--- src/rtl/iq_burst_pkg.sv ---
// Shared types, default widths and saturating arithmetic for the IQ burst sequencer.
package iq_burst_pkg;

  localparam int ADDR_W_DEF    = 10;
  localparam int AMP_WIDTH_DEF = 8;
  localparam int LEN_W_DEF     = 16;
  localparam int RAMP_STEP_DEF = 16;

  typedef enum logic [2:0] {
    IDLE      = 3'd0,
    RAMP_UP   = 3'd1,
    HOLD      = 3'd2,
    RAMP_DOWN = 3'd3,
    GAP       = 3'd4
  } state_t;

  // min(a + b, lim); the extra carry bit keeps the sum from wrapping
  function automatic logic [31:0] sat_add(input logic [31:0] a, input logic [31:0] b,
                                          input logic [31:0] lim);
    logic [32:0] s;
    s = {1'b0, a} + {1'b0, b};
    return (s > {1'b0, lim}) ? lim : s[31:0];
  endfunction

  // max(a - b, 0)
  function automatic logic [31:0] sat_sub(input logic [31:0] a, input logic [31:0] b);
    return (a > b) ? (a - b) : 32'd0;
  endfunction

endpackage

--- src/rtl/iq_amp_ramp.sv ---
// Amplitude register with saturating ramp-up toward a target and ramp-down toward zero.
module iq_amp_ramp
  import iq_burst_pkg::*;
#(
  parameter int AMP_WIDTH = AMP_WIDTH_DEF,
  parameter int RAMP_STEP = RAMP_STEP_DEF
) (
  input  logic                 clk_in,
  input  logic                 rst_in,
  input  logic                 i_up,
  input  logic                 i_down,
  input  logic                 i_clear,
  input  logic [AMP_WIDTH-1:0] i_target,
  output logic [AMP_WIDTH-1:0] o_amp,
  output logic                 o_at_target,
  output logic                 o_at_zero
);

  logic [AMP_WIDTH-1:0] r_amp;
  logic [AMP_WIDTH-1:0] w_amp_up;
  logic [AMP_WIDTH-1:0] w_amp_dn;

  // Results never exceed target / fall below zero, so truncation back to AMP_WIDTH is lossless
  assign w_amp_up = AMP_WIDTH'(sat_add(32'(r_amp), 32'(RAMP_STEP), 32'(i_target)));
  assign w_amp_dn = AMP_WIDTH'(sat_sub(32'(r_amp), 32'(RAMP_STEP)));

  assign o_amp       = r_amp;
  assign o_at_target = (w_amp_up == i_target);
  assign o_at_zero   = (r_amp == '0);

  always_ff @(posedge clk_in or posedge rst_in) begin
    if (rst_in)       r_amp <= '0;
    else if (i_clear) r_amp <= '0;
    else if (i_up)    r_amp <= w_amp_up;
    else if (i_down)  r_amp <= w_amp_dn;
  end

endmodule

--- src/rtl/iq_burst_ctrl.sv ---
// Burst sequencer for the IQ modulator: ramp up, hold, ramp down, idle gap, done pulse.
module iq_burst_ctrl
  import iq_burst_pkg::*;
#(
  parameter int ADDR_W    = ADDR_W_DEF,
  parameter int AMP_WIDTH = AMP_WIDTH_DEF,
  parameter int LEN_W     = LEN_W_DEF,
  parameter int RAMP_STEP = RAMP_STEP_DEF
) (
  input  logic                 clk_in,
  input  logic                 rst_in,
  input  logic                 cmd_valid,
  output logic                 cmd_ready,
  input  logic [ADDR_W-1:0]    cmd_step,
  input  logic [ADDR_W-1:0]    cmd_phase_q,
  input  logic [AMP_WIDTH-1:0] cmd_amp,
  input  logic [LEN_W-1:0]     cmd_len,
  input  logic [LEN_W-1:0]     cmd_gap,
  input  logic                 abort_in,
  output logic                 mod_en,
  output logic [ADDR_W-1:0]    mod_step,
  output logic [ADDR_W-1:0]    mod_phase_q,
  output logic [AMP_WIDTH-1:0] mod_amp,
  output logic                 busy,
  output logic                 done
);

  state_t               r_state, w_next;
  logic [AMP_WIDTH-1:0] r_target;
  logic [LEN_W-1:0]     r_len, r_gap, r_hold_cnt, r_gap_cnt;
  logic [ADDR_W-1:0]    r_mod_step, r_mod_phase_q;
  logic                 r_mod_en, r_done;
  logic                 w_accept, w_up, w_down, w_at_target, w_at_zero;

  assign cmd_ready   = (r_state == IDLE);
  assign busy        = (r_state != IDLE);
  assign w_accept    = cmd_valid & cmd_ready;
  assign mod_en      = r_mod_en;
  assign mod_step    = r_mod_step;
  assign mod_phase_q = r_mod_phase_q;
  assign done        = r_done;

  iq_amp_ramp #(
    .AMP_WIDTH (AMP_WIDTH),
    .RAMP_STEP (RAMP_STEP)
  ) u_ramp (
    .clk_in      (clk_in),
    .rst_in      (rst_in),
    .i_up        (w_up),
    .i_down      (w_down),
    .i_clear     (w_accept),
    .i_target    (r_target),
    .o_amp       (mod_amp),
    .o_at_target (w_at_target),
    .o_at_zero   (w_at_zero)
  );

  // Abort freezes the ramp-up so the ramp-down starts from the amplitude now on the output
  always_comb begin
    w_next = r_state;
    w_up   = 1'b0;
    w_down = 1'b0;
    case (r_state)
      IDLE:      if (w_accept) w_next = RAMP_UP;
      RAMP_UP: begin
        if (abort_in) w_next = RAMP_DOWN;
        else begin
          w_up = 1'b1;
          if (w_at_target) w_next = HOLD;
        end
      end
      HOLD:      if (abort_in || r_hold_cnt <= LEN_W'(1)) w_next = RAMP_DOWN;
      RAMP_DOWN: begin
        w_down = 1'b1;
        if (w_at_zero) w_next = GAP;
      end
      GAP:       if (r_gap_cnt <= LEN_W'(1)) w_next = IDLE;
      default:   w_next = IDLE;
    endcase
  end

  always_ff @(posedge clk_in or posedge rst_in) begin
    if (rst_in) begin
      r_state       <= IDLE;
      r_target      <= '0;
      r_len         <= '0;
      r_gap         <= '0;
      r_mod_step    <= '0;
      r_mod_phase_q <= '0;
      r_mod_en      <= 1'b0;
      r_done        <= 1'b0;
    end else begin
      r_state  <= w_next;
      r_mod_en <= (w_next == RAMP_UP) || (w_next == HOLD) || (w_next == RAMP_DOWN);
      r_done   <= (r_state == GAP) && (w_next == IDLE);
      if (w_accept) begin
        r_target      <= cmd_amp;
        r_len         <= cmd_len;
        r_gap         <= cmd_gap;
        r_mod_step    <= cmd_step;
        r_mod_phase_q <= cmd_phase_q;
      end
    end
  end

  always_ff @(posedge clk_in or posedge rst_in) begin
    if (rst_in) begin
      r_hold_cnt <= '0;
      r_gap_cnt  <= '0;
    end else begin
      if (r_state == RAMP_UP && w_next == HOLD)       r_hold_cnt <= r_len;
      else if (r_state == HOLD && r_hold_cnt != '0)   r_hold_cnt <= r_hold_cnt - LEN_W'(1);
      if (r_state == RAMP_DOWN && w_next == GAP)      r_gap_cnt  <= r_gap;
      else if (r_state == GAP && r_gap_cnt != '0)     r_gap_cnt  <= r_gap_cnt - LEN_W'(1);
    end
  end

endmodule

--- config.mk ---
export PLATFORM = asap7
export DESIGN_NAME = iq_burst_ctrl
export DESIGN_NICKNAME = d
export VERILOG_FILES = /design/src/rtl/iq_burst_pkg.sv /design/src/rtl/iq_amp_ramp.sv /design/src/rtl/iq_burst_ctrl.sv
export SDC_FILE = /design/constraint.sdc
export NUM_CORES = 1
export LEC_CHECK = 0
export CAP_MARGIN = 20
export CORE_MARGIN = 2
export CORE_UTILIZATION = 55
export CORNER = BC
export DETAILED_ROUTE_END_ITERATION = 8
export DONT_BUFFER_PORTS = 1
export PLACE_DENSITY = 0.79
export SYNTH_ARGS = -nofsm -noshare
export SYNTH_HDL_FRONTEND = slang
export SYNTH_SLANG_ARGS = --single-unit
export TNS_END_PERCENT = 5
--- constraint.sdc ---
# times in ps, capacitances in fF
create_clock -name clk_in -period 770 [get_ports clk_in]
set_clock_uncertainty 10 [all_clocks]
set_input_delay 154 -clock clk_in [delete_from_list [all_inputs] [get_ports clk_in]]
set_output_delay 154 -clock clk_in [all_outputs]
set_load 0.5 [all_outputs]
==> results.py, run 1 <==
metrics = {
    "yosys": {
        "synth_area_leaders": "DFFASRHQNx1 49%, OA21x2 9.8%, NAND2x1 6.6%",
        "ys_seq_area_share_pct": 49.2,
        "synth_most_common_cell": "DFFASRHQNx1",
        "netlist_area_um2": 80.9,
        "synth_warnings": 1,
        "postSynthCellCount": 531,
        "synth_top_area_share_pct": 49.2,
        "ys.flop_type": "DFFASRHQNx1",
        "synth_cell_types": 38,
        "synth_seq_cells": 105,
        "avgSynthCellArea_um2": 0.152,
        "synth_top_cells_by_count": "105 x DFFASRHQNx1, 78 x OA21x2, 61 x NAND2x1",
        "async_flop_share_pct": 100,
        "synth_top_area_cell": "DFFASRHQNx1",
    },
    "place": {
        "gp_congestion": 0.580,
        "postPlaceCellArea_um2": 86.3,
        "post-dp-hpwl_um": 1090,
        "dp.cells": 704,
        "port_buffers": 0,
    },
    "grt": {
        "grt_pass1_vias": 4527,
        "grt_max_degree": 63,
        "grt_use_total_pct": 6.68,
        "overflow": 0,
        "grt_pass1_wl_um": 2290,
    },
    "die": {
        "coreArea_um2": 143,
        "ios": 96,
        "rows": 44,
        "die_w_um": 16.1,
        "die-area_um2": 260,
        "die_h_um": 16.1,
        "initial_core_util_pct": 56.5,
    },
    "power_and_ir_drop": {
        "irDropWorstVdd_mv": 2.58,
        "p_leak_nw": 43.7,
        "powerDensity_nw_per_um2": 12100,
    },
    "worst_setup_path": {
        "cp-startpoint": "u_ramp.o_amp[4]",
        "required_ps": 795,
        "startpoint_type": "register",
        "critPathArrivalTime_ps": 391,
        "rr_worst_depth": 11,
        "path_max_fanout": 32,
        "ff2ff_setup_slack_ps": 404,
        "rr_endpoint": "r_hold_cnt[5]",
        "timing.critical_path.to": "r_hold_cnt[5]",
        "r2r_start": "u_ramp.o_amp[4]",
        "critPathKind": "reg -> reg",
        "end_kind": "register",
    },
    "clocking": {
        "cts_resized": 0,
        "clkTransAtPathRegs_ps": 20,
        "cts.sinks": 105,
        "root_buffer": "BUFx4",
        "holdBufCountCts": 0,
        "cts_setup_buffers": 0,
        "cts_buffers": 9,
        "clock_latency_ps": 49,
        "h-tree-depth": 3,
        "clk_path_buf_depth": 2,
        "tritoncts": "done",
    },
    "sta": {
        "period_share_pct": 47.6,
        "max_freq_mhz": 2730,
        "tightest_slew_ps": 158,
        "slew_headroom_pct": 50.6,
        "finalHoldViolCount": 0,
        "rsz0062_at_grt": "false",
        "setup_viol": 0,
        "tns_ps": 0,
        "maxSlewViolCount": 0,
        "min_period_ps": 366,
    },
    "final_layout": {
        "multi_input_area_um2": 37.1,
        "final_core_util_pct": 61.4,
        "diodes": 0,
        "nNetsFinal": 692,
        "stdcell_count": 716,
        "fillers": 718,
        "register_area_um2": 39.8,
        "stdcell_area_um2": 87.8,
        "drive_gt1_share_pct": 32.3,
        "syn_to_final_growth_pct": 8.56,
    },
    "routing": {
        "vias": 4994,
        "dr.first_iter.drc_count": 128,
        "avgRoutedWirePerCell_um": 2.00,
        "drc": 0,
        "drtPass1Iterations": 3,
        "postRouteAntennaNets": 0,
        "vias_per_cell": 6.97,
        "wl_um": 1430,
    },
    "outcome": {
        "status": "finished clean",
    },
    "worst_hold_path": {
        "worstHoldPathCells": 1,
        "hold_path_class": "reg -> reg",
    },
    "flow_run": {
        "drv_cap": 0,
    },
}
==> critical path, stage by stage, from the launching register on <==
cell and delay (ps):
DFFASRHQNx1 80, OR3x2 45, INVx1 13, FAx1 30
INVx1 10, OA21x2 16, OA21x2 16, AND3x2 21
AO221x2 33, NAND2x2 34, NOR2x1 15, AO21x2 15
==> power breakdown <==
group          internal (mW)  leakage, nW  switching [mW]
sequential             0.356         12.6          0.0985
combinational          0.285         29.9           0.212
clock                 0.0472         1.19          0.0596
==> kinds of logic (layout without fill, tap and decap cells) <==
| kind of cell | count (synthesis) | count (layout) | synth area share [%] |
|---|---|---|---|
| compound gates | 130 | 130 | 17.1 |
| xor+xnor | 36 | 36 | 7.14 |
| fa+ha+maj | 2 | 2 | 0.415 |
| buf+inv | 68 | 61 | 4.89 |
| flops | 105 | 105 | 49.2 |
| other cells | 1 | 105 | 0.0541 |
| simple gates | 189 | 189 | 21.2 |
==> layout make-up <==
type / count / share of cell area [%]
clock buffer: 12 / 1.66
inverter: 47 / 2.36
multi-input combinational: 357 / 42.3
sequential: 105 / 45.3
tap: 88 / 2.92
tie: 105 / 5.23
timing repair buffer: 2 / 0.199
==> flip-flops by register name, indices dropped and copies added, names as in the netlist <==
| signal | flops |
|---|---|
| r_gap | 16 |
| r_gap_cnt | 16 |
| r_hold_cnt | 16 |
| r_len | 16 |
| mod_phase_q | 10 |
| mod_step | 10 |
| r_target | 8 |
| u_ramp.o_amp | 8 |
| r_state | 3 |
| done | 1 |
| mod_en | 1 |
==> layout by cell type, fill, tap and decap left out, types with 2 or more instances in the layout <==
master / synthesis / final
AND2x2: 20 / 20
AND3x1: 28 / 28
AND4x1: 9 / 9
AND5x1: 7 / 7
AO21x1: 17 / 17
AO21x2: 14 / 14
AO221x2: 2 / 2
AOI21x1: 3 / 3
BUFx12: 0 / 2
BUFx3: 2 / 2
BUFx4: 0 / 9
DFFASRHQNx1: 105 / 105
INVx1: 47 / 46
NAND2x1: 61 / 60
NAND2x2: 2 / 3
NOR2x1: 25 / 25
OA211x2: 6 / 6
OA21x2: 78 / 78
OAI22x1: 4 / 4
OR2x2: 23 / 23
OR3x1: 8 / 8
OR4x1: 2 / 2
TIEHIx1: 1 / 105
XNOR2x2: 33 / 33
XOR2x2: 3 / 3
==> stage by stage <==
step / setup slack [ps] / hold WS, ps / total power, mW
detailed placement: 410 / 30.5 / 0.956
floorplan: 413 / 28.2 / 0.919
global route: 392 / 29.2 / 1.10
CTS: 407 / 28.3 / 1.06
finish: 404 / 28.8 / 1.06
global placement: 418 / 30.3 / 0.945
==> worst min path at each step <==
| stage | startpoint | slack, ps | to |
|---|---|---|---|
| after floorplan | r_gap[15] | 28 | r_gap_cnt[15] |
| after global placement | r_gap[15] | 30 | r_gap_cnt[15] |
| after detailed placement | r_gap[15] | 30 | r_gap_cnt[15] |
| after CTS | r_gap[15] | 28 | r_gap_cnt[15] |
| after global routing | r_gap[15] | 29 | r_gap_cnt[15] |
| final | r_gap[15] | 29 | r_gap_cnt[15] |
==> routing by layer <==
layer / global-route usage (%) / vias to the layer above / wire length (um)
M7: 0 / - / 0
M6: 0 / 0 / 0
M5: 3.37 / 0 / 98
M4: 3.07 / 55 / 166
M3: 11.9 / 297 / 634
M2: 14.8 / 2801 / 531
M1: - / 1841 / -
(Power assumes the default switching activity.)
==> run 2: changes to the inputs <==
- ABC_AREA: unset -> 1
- PLACE_DENSITY: 0.79 -> 0.82
- clock period: 770 -> 310 ps (I/O delays scaled with it)
==> results.py, run 2 <==
metrics = {
    "outcome": {
        "status": "finished clean",
    },
    "grt": {
        "grt_pass1_vias": 6087,
        "grt_max_degree": 44,
        "grt_use_total_pct": 7.73,
        "overflow": 0,
        "grt_pass1_wl_um": 2910,
    },
    "die": {
        "die_w_um": 17,
        "die-area_um2": 289,
        "die_h_um": 17,
        "rows": 47,
        "initial_core_util_pct": 56.8,
        "coreArea_um2": 164,
        "ios": 96,
    },
    "routing": {
        "dr_wl_m3_um": 954,
        "dr_wl_m4_um": 183,
        "vias": 6392,
        "wl_um": 1830,
        "drc": 0,
        "postRouteAntennaNets": 0,
        "avgRoutedWirePerCell_um": 1.97,
        "drtPass1Iterations": 4,
        "dr.first_iter.drc_count": 147,
        "drt-m2-wl_um": 569,
        "vias_per_cell": 6.89,
    },
    "yosys": {
        "postSynthCellCount": 696,
        "synth_top_area_cell": "DFFASRHQNx1",
        "ys_seq_area_share_pct": 42.8,
        "synth_seq_cells": 105,
        "netlist_area_um2": 93.0,
        "synth_top_area_share_pct": 42.8,
        "async_flop_share_pct": 100,
        "synth_most_common_cell": "DFFASRHQNx1",
        "synth_warnings": 1,
        "synth_area_leaders": "DFFASRHQNx1 43%, AO21x1 8.0%, NAND2x1 7.5%",
        "avgSynthCellArea_um2": 0.134,
        "synth_top_cells_by_count": "105 x DFFASRHQNx1, 96 x INVx1, 85 x AO21x1",
        "synth_cell_types": 36,
        "ys.flop_type": "DFFASRHQNx1",
    },
    "final_layout": {
        "layout_common_cells": "105 x DFFASRHQNx1, 105 x TIEHIx1, 94 x INVx1, 85 x AO21x1, 80 x NAND2x1",
        "diodes": 0,
        "drive_gt1_share_pct": 16.2,
        "nNetsFinal": 895,
        "syn_to_final_growth_pct": 11.8,
    },
    "sta": {
        "maxSlewViolCount": 0,
        "slew_headroom_pct": 66.9,
        "min_period_ps": 300,
        "rsz0062_at_grt": "false",
        "tightest_slew_ps": 106,
        "max_freq_mhz": 3340,
        "tns_ps": 0,
        "period_share_pct": 96.6,
        "hold_slack_ps": 1.42,
        "finalHoldViolCount": 0,
        "setup_viol": 0,
        "setup_ws_ps": 10.4,
    },
    "worst_setup_path": {
        "timing.critical_path.to": "u_ramp.o_amp[6]",
        "critPathKind": "reg -> reg",
        "required_ps": 337,
        "ff2ff_setup_slack_ps": 10,
        "startpoint_type": "register",
        "critPathArrivalTime_ps": 327,
        "rr_worst_depth": 11,
        "path_max_fanout": 7,
        "r2r_start": "u_ramp.o_amp[6]",
        "rr_endpoint": "u_ramp.o_amp[6]",
        "cp-startpoint": "u_ramp.o_amp[6]",
        "end_kind": "register",
    },
    "clocking": {
        "clk_path_buf_depth": 2,
        "cts_buffers": 9,
        "clock_latency_ps": 51,
        "cts.sinks": 105,
        "tritoncts": "done",
        "clkTransAtPathRegs_ps": 26,
        "root_buffer": "BUFx4",
        "h-tree-depth": 3,
    },
    "power_and_ir_drop": {
        "intPower_mw": 1.69,
        "p_switching_mw": 1.50,
        "powerDensity_nw_per_um2": 30700,
        "pwr-share-seq_pct": 33.4,
        "pwr-share-comb_pct": 58.0,
        "p_leak_nw": 50.2,
        "clockPowerShare_pct": 8.6,
        "irDropWorstVdd_mv": 7.02,
        "switching_share_pct": 47.2,
    },
    "place": {
        "post-dp-hpwl_um": 1390,
        "port_buffers": 0,
        "gp_congestion": 0.568,
        "dp_slack_ps": 3.72,
    },
    "flow_run": {
        "drv_cap": 0,
    },
    "worst_hold_path": {
        "hold_path_class": "in -> async",
    },
}
[run 2: changes by cell type after synthesis, moves of 14 or more]
cell     before  now
INVx1        47   96
NAND2x1      61   80
OA21x2       78    7
AND3x1       28   55
OR2x2        23    1
XNOR2x2      33    2
NOR2x1       25   74
AO21x2       14    0
NAND2x2       2   20
OAI21x1       1   43
AOI21x1       3   25
AO21x1       17   85
[run 2: metrics by stage]
step                utilization (%)  power [mW]  instance area, um2  instances
CTS                            63.3        3.18                 104        926
finish                         63.5        3.19                 104        928
detailed placement             60.8        2.89                99.5        881
global placement               60.8        2.85                99.5        881
global route                   63.5        3.30                 104        928
floorplan                         -        2.74                97.5        800
[run 2: layout make-up]
class                           instances  area [um2]
Clock buffer                            9       0.919
Tie cell                              105        4.59
Multi-Input combinational cell        460        46.2
Inverter                               98        4.34
Tap cell                               94        2.74
Timing Repair Buffer                   51        4.36
Fill cell                             837        59.8
Sequential cell                       105        39.8
Clock inverter                          6       0.991
[run 2: timing repair]
action                                  CTS  global route
setup buffers                             3             2
hold endpoints to repair                 27             0
endpoints found under the setup margin    1             4
gates resized for setup                   0             1
hold buffers                             27             0
[run 2: how the worst min path moves through the flow]
stage / from / to / slack [ps] / cells after the start
after floorplan: r_gap_cnt[9] / r_gap_cnt[9] / 32 / 1
after global placement: r_gap_cnt[9] / r_gap_cnt[9] / 34 / 1
after detailed placement: r_gap_cnt[9] / r_gap_cnt[9] / 34 / 1
after CTS: rst_in / mod_step[3] / 4 / 1
after global routing: rst_in / mod_step[6] / 3 / 1
final: rst_in / mod_phase_q[9] / 1 / 1
[run 2: logic make-up (layout without fill, tap and decap cells)]
group | count (synthesis) | after routing | share of synthesized area [%]
AOI/OAI and AO/OA | 177 | 177 | 20.0
xor gates and xnor gates | 9 | 9 | 1.55
adders and majority gates | 2 | 2 | 0.361
buffers and inverters | 130 | 164 | 7.51
DFF | 105 | 105 | 42.8
other | 1 | 105 | 0.0471
and+or+nand+nor | 272 | 272 | 27.7
[run 2: power groups by stage]
stage               registers (mW)  logic [mW]  clock network (mW)
detailed placement            1.09        1.80                   0
global route                  1.08        1.93               0.290
floorplan                     1.05        1.69                   0
CTS                           1.07        1.83               0.277
finish                        1.07        1.85               0.274
global placement              1.09        1.76                   0
[run 2: metal layers]
layer / global-route usage [%] / vias to the layer above / share of wire [%]
M1: - / 2398 / -
M2: 15.0 / 3476 / 31
M3: 16.6 / 414 / 52
M4: 3.22 / 104 / 10
M5: 2.93 / 0 / 6.6
M6: 0 / 0 / 0
M7: 0 / - / 0
[run 2: critical path, cell delays in order (launching register included)]
cell and delay, ps:
DFFASRHQNx1 64, NOR3x2 23, FAx1 43, AOI21x1 23
NAND3x1 11, NOR2x1 14, NAND2x1 12, NAND2x1 33
INVx1 19, AOI21x1 13, AOI21x1 9, OAI21x1 9
==> run 3: changes to the inputs <==
- CORE_MARGIN: 2 -> 1
- CORE_UTILIZATION: 55 -> 58
- PLACE_DENSITY: 0.82 -> 0.85
- SKIP_CTS_REPAIR_TIMING: unset -> 1
==> results.py, run 3 (same netlist as run 2, synthesis figures left out) <==
metrics = {
    "grt": {
        "grt_max_degree": 38,
        "overflow": 0,
        "grt_use_total_pct": 10.4,
        "grt_pass1_vias": 6033,
        "grt_pass1_wl_um": 2870,
    },
    "place": {
        "post-dp-hpwl_um": 1340,
        "dp_slack_ps": 8.30,
        "port_buffers": 0,
        "gp_congestion": 0.583,
    },
    "outcome": {
        "status": "finished clean",
    },
    "sta": {
        "slew_headroom_pct": 56.1,
        "setup_ws_ps": 7.68,
        "hold_slack_ps": 5.50,
        "maxSlewViolCount": 0,
        "period_share_pct": 97.5,
        "min_period_ps": 302,
        "tightest_slew_ps": 140,
        "setup_viol": 0,
        "max_freq_mhz": 3310,
        "tns_ps": 0,
        "rsz0062_at_grt": "true",
        "finalHoldViolCount": 0,
    },
    "routing": {
        "postRouteAntennaNets": 0,
        "dr.first_iter.drc_count": 197,
        "wl_um": 1790,
        "avgRoutedWirePerCell_um": 1.93,
        "drc": 0,
        "drtPass1Iterations": 4,
        "vias": 6352,
        "vias_per_cell": 6.84,
    },
    "die": {
        "coreArea_um2": 156,
        "initial_core_util_pct": 59.5,
        "rows": 46,
        "die-area_um2": 215,
        "die_w_um": 14.7,
        "ios": 96,
        "die_h_um": 14.7,
    },
    "final_layout": {
        "drive_gt1_share_pct": 16.3,
        "layout_common_cells": "105 x DFFASRHQNx1, 105 x TIEHIx1, 94 x INVx1, 85 x AO21x1, 80 x NAND2x1",
        "fillers": 758,
        "register_area_um2": 39.8,
        "diodes": 0,
        "multi_input_area_um2": 46.1,
        "nNetsFinal": 897,
        "syn_to_final_growth_pct": 12.2,
    },
    "clocking": {
        "clk_path_buf_depth": 2,
        "cts.sinks": 105,
        "clkTransAtPathRegs_ps": 27,
        "clock_latency_ps": 52,
        "root_buffer": "BUFx4",
        "h-tree-depth": 3,
        "cts_buffers": 9,
        "tritoncts": "done",
    },
    "worst_setup_path": {
        "required_ps": 338,
        "worst_path_max_delay_cell": "DFFASRHQNx1",
        "r2r_start": "u_ramp.o_amp[5]",
        "startpoint_type": "register",
        "end_kind": "register",
        "path_cells": "BUFx6f -> NOR3x2 -> FAx1 -> AOI21x1 -> NAND3x1 -> NOR2x1 -> NAND2x1 -> AOI21x1 -> OAI21x1 -> BUFx6f -> OAI21x1 -> NAND2x1 -> NAND2x2",
        "rr_endpoint": "r_hold_cnt[9]",
        "max_stage_delay_ps": 57,
        "path_max_fanout": 13,
        "critical-path-top-delay-family": "simple AND/OR/NAND/NOR gates",
        "rr_worst_depth": 13,
        "critPathArrivalTime_ps": 330,
        "critPathKind": "reg -> reg",
        "ff2ff_setup_slack_ps": 8,
        "cp.buffers_inverters": 2,
    },
    "worst_hold_path": {
        "min_delay_worst_endpoint": "mod_step[7]",
        "min_from": "cmd_step[7]",
        "hold_path_class": "in -> reg",
        "worstHoldPathCells": 2,
    },
    "flow_run": {
        "drv_cap": 0,
    },
    "power_and_ir_drop": {
        "irDropWorstVdd_mv": 7.57,
        "finalPower_mw": 3.23,
        "p_leak_nw": 50.5,
        "powerDensity_nw_per_um2": 31000,
    },
}
run 3: where the power goes:
group,leakage (nW),total [mW],internal (mW),switching [mW]
registers,11.9,1.07,0.846,0.227
logic,37.3,1.88,0.771,1.10
clock network,1.26,0.283,0.0896,0.193
run 3: how the worst max path moves through the flow:
stage                    start  depth (start not counted)  slack [ps]             end
2_1_floorplan  u_ramp.o_amp[5]                         12           7  r_hold_cnt[15]
3_3_place_gp   u_ramp.o_amp[5]                         13          15   r_hold_cnt[1]
3_5_place_dp   u_ramp.o_amp[5]                         13           8  r_hold_cnt[14]
4_1_cts        u_ramp.o_amp[5]                         13           1  r_hold_cnt[14]
5_1_grt        u_ramp.o_amp[5]                         13        -0.6   r_hold_cnt[9]
6_report       u_ramp.o_amp[5]                         13           8   r_hold_cnt[9]
run 3: final cells by class:
cell class              count  area share, %
well taps                  92           2.57
repair buffers             53           4.40
tie cells                 105           4.40
inverters                  98           4.16
clock buffers               9          0.880
flip-flops and latches    105           38.1
clock inverters             6           1.23
multi-input cells         460           44.2
run 3: through the flow:
| stage | cell area [um2] | std cells | utilization (%) |
|---|---|---|---|
| after global placement | 99.8 | 882 | 63.8 |
| final | 104 | 928 | 66.8 |
| after floorplan | 97.5 | 800 | - |
| after CTS | 102 | 897 | 65.3 |
| after detailed placement | 99.8 | 882 | 63.8 |
| after global routing | 104 | 928 | 66.8 |
run 3: routing by layer:
| metal | vias to the layer above | wire, um | share of wire [%] | track usage, % |
|---|---|---|---|---|
| M7 | - | 0 | 0 | 0 |
| M6 | 0 | 0 | 0 | 0 |
| M5 | 0 | 99 | 5.5 | 2.97 |
| M4 | 88 | 182 | 10 | 3.54 |
| M3 | 429 | 936 | 52 | 22.7 |
| M2 | 3433 | 572 | 32 | 21.3 |
| M1 | 2402 | - | - | - |
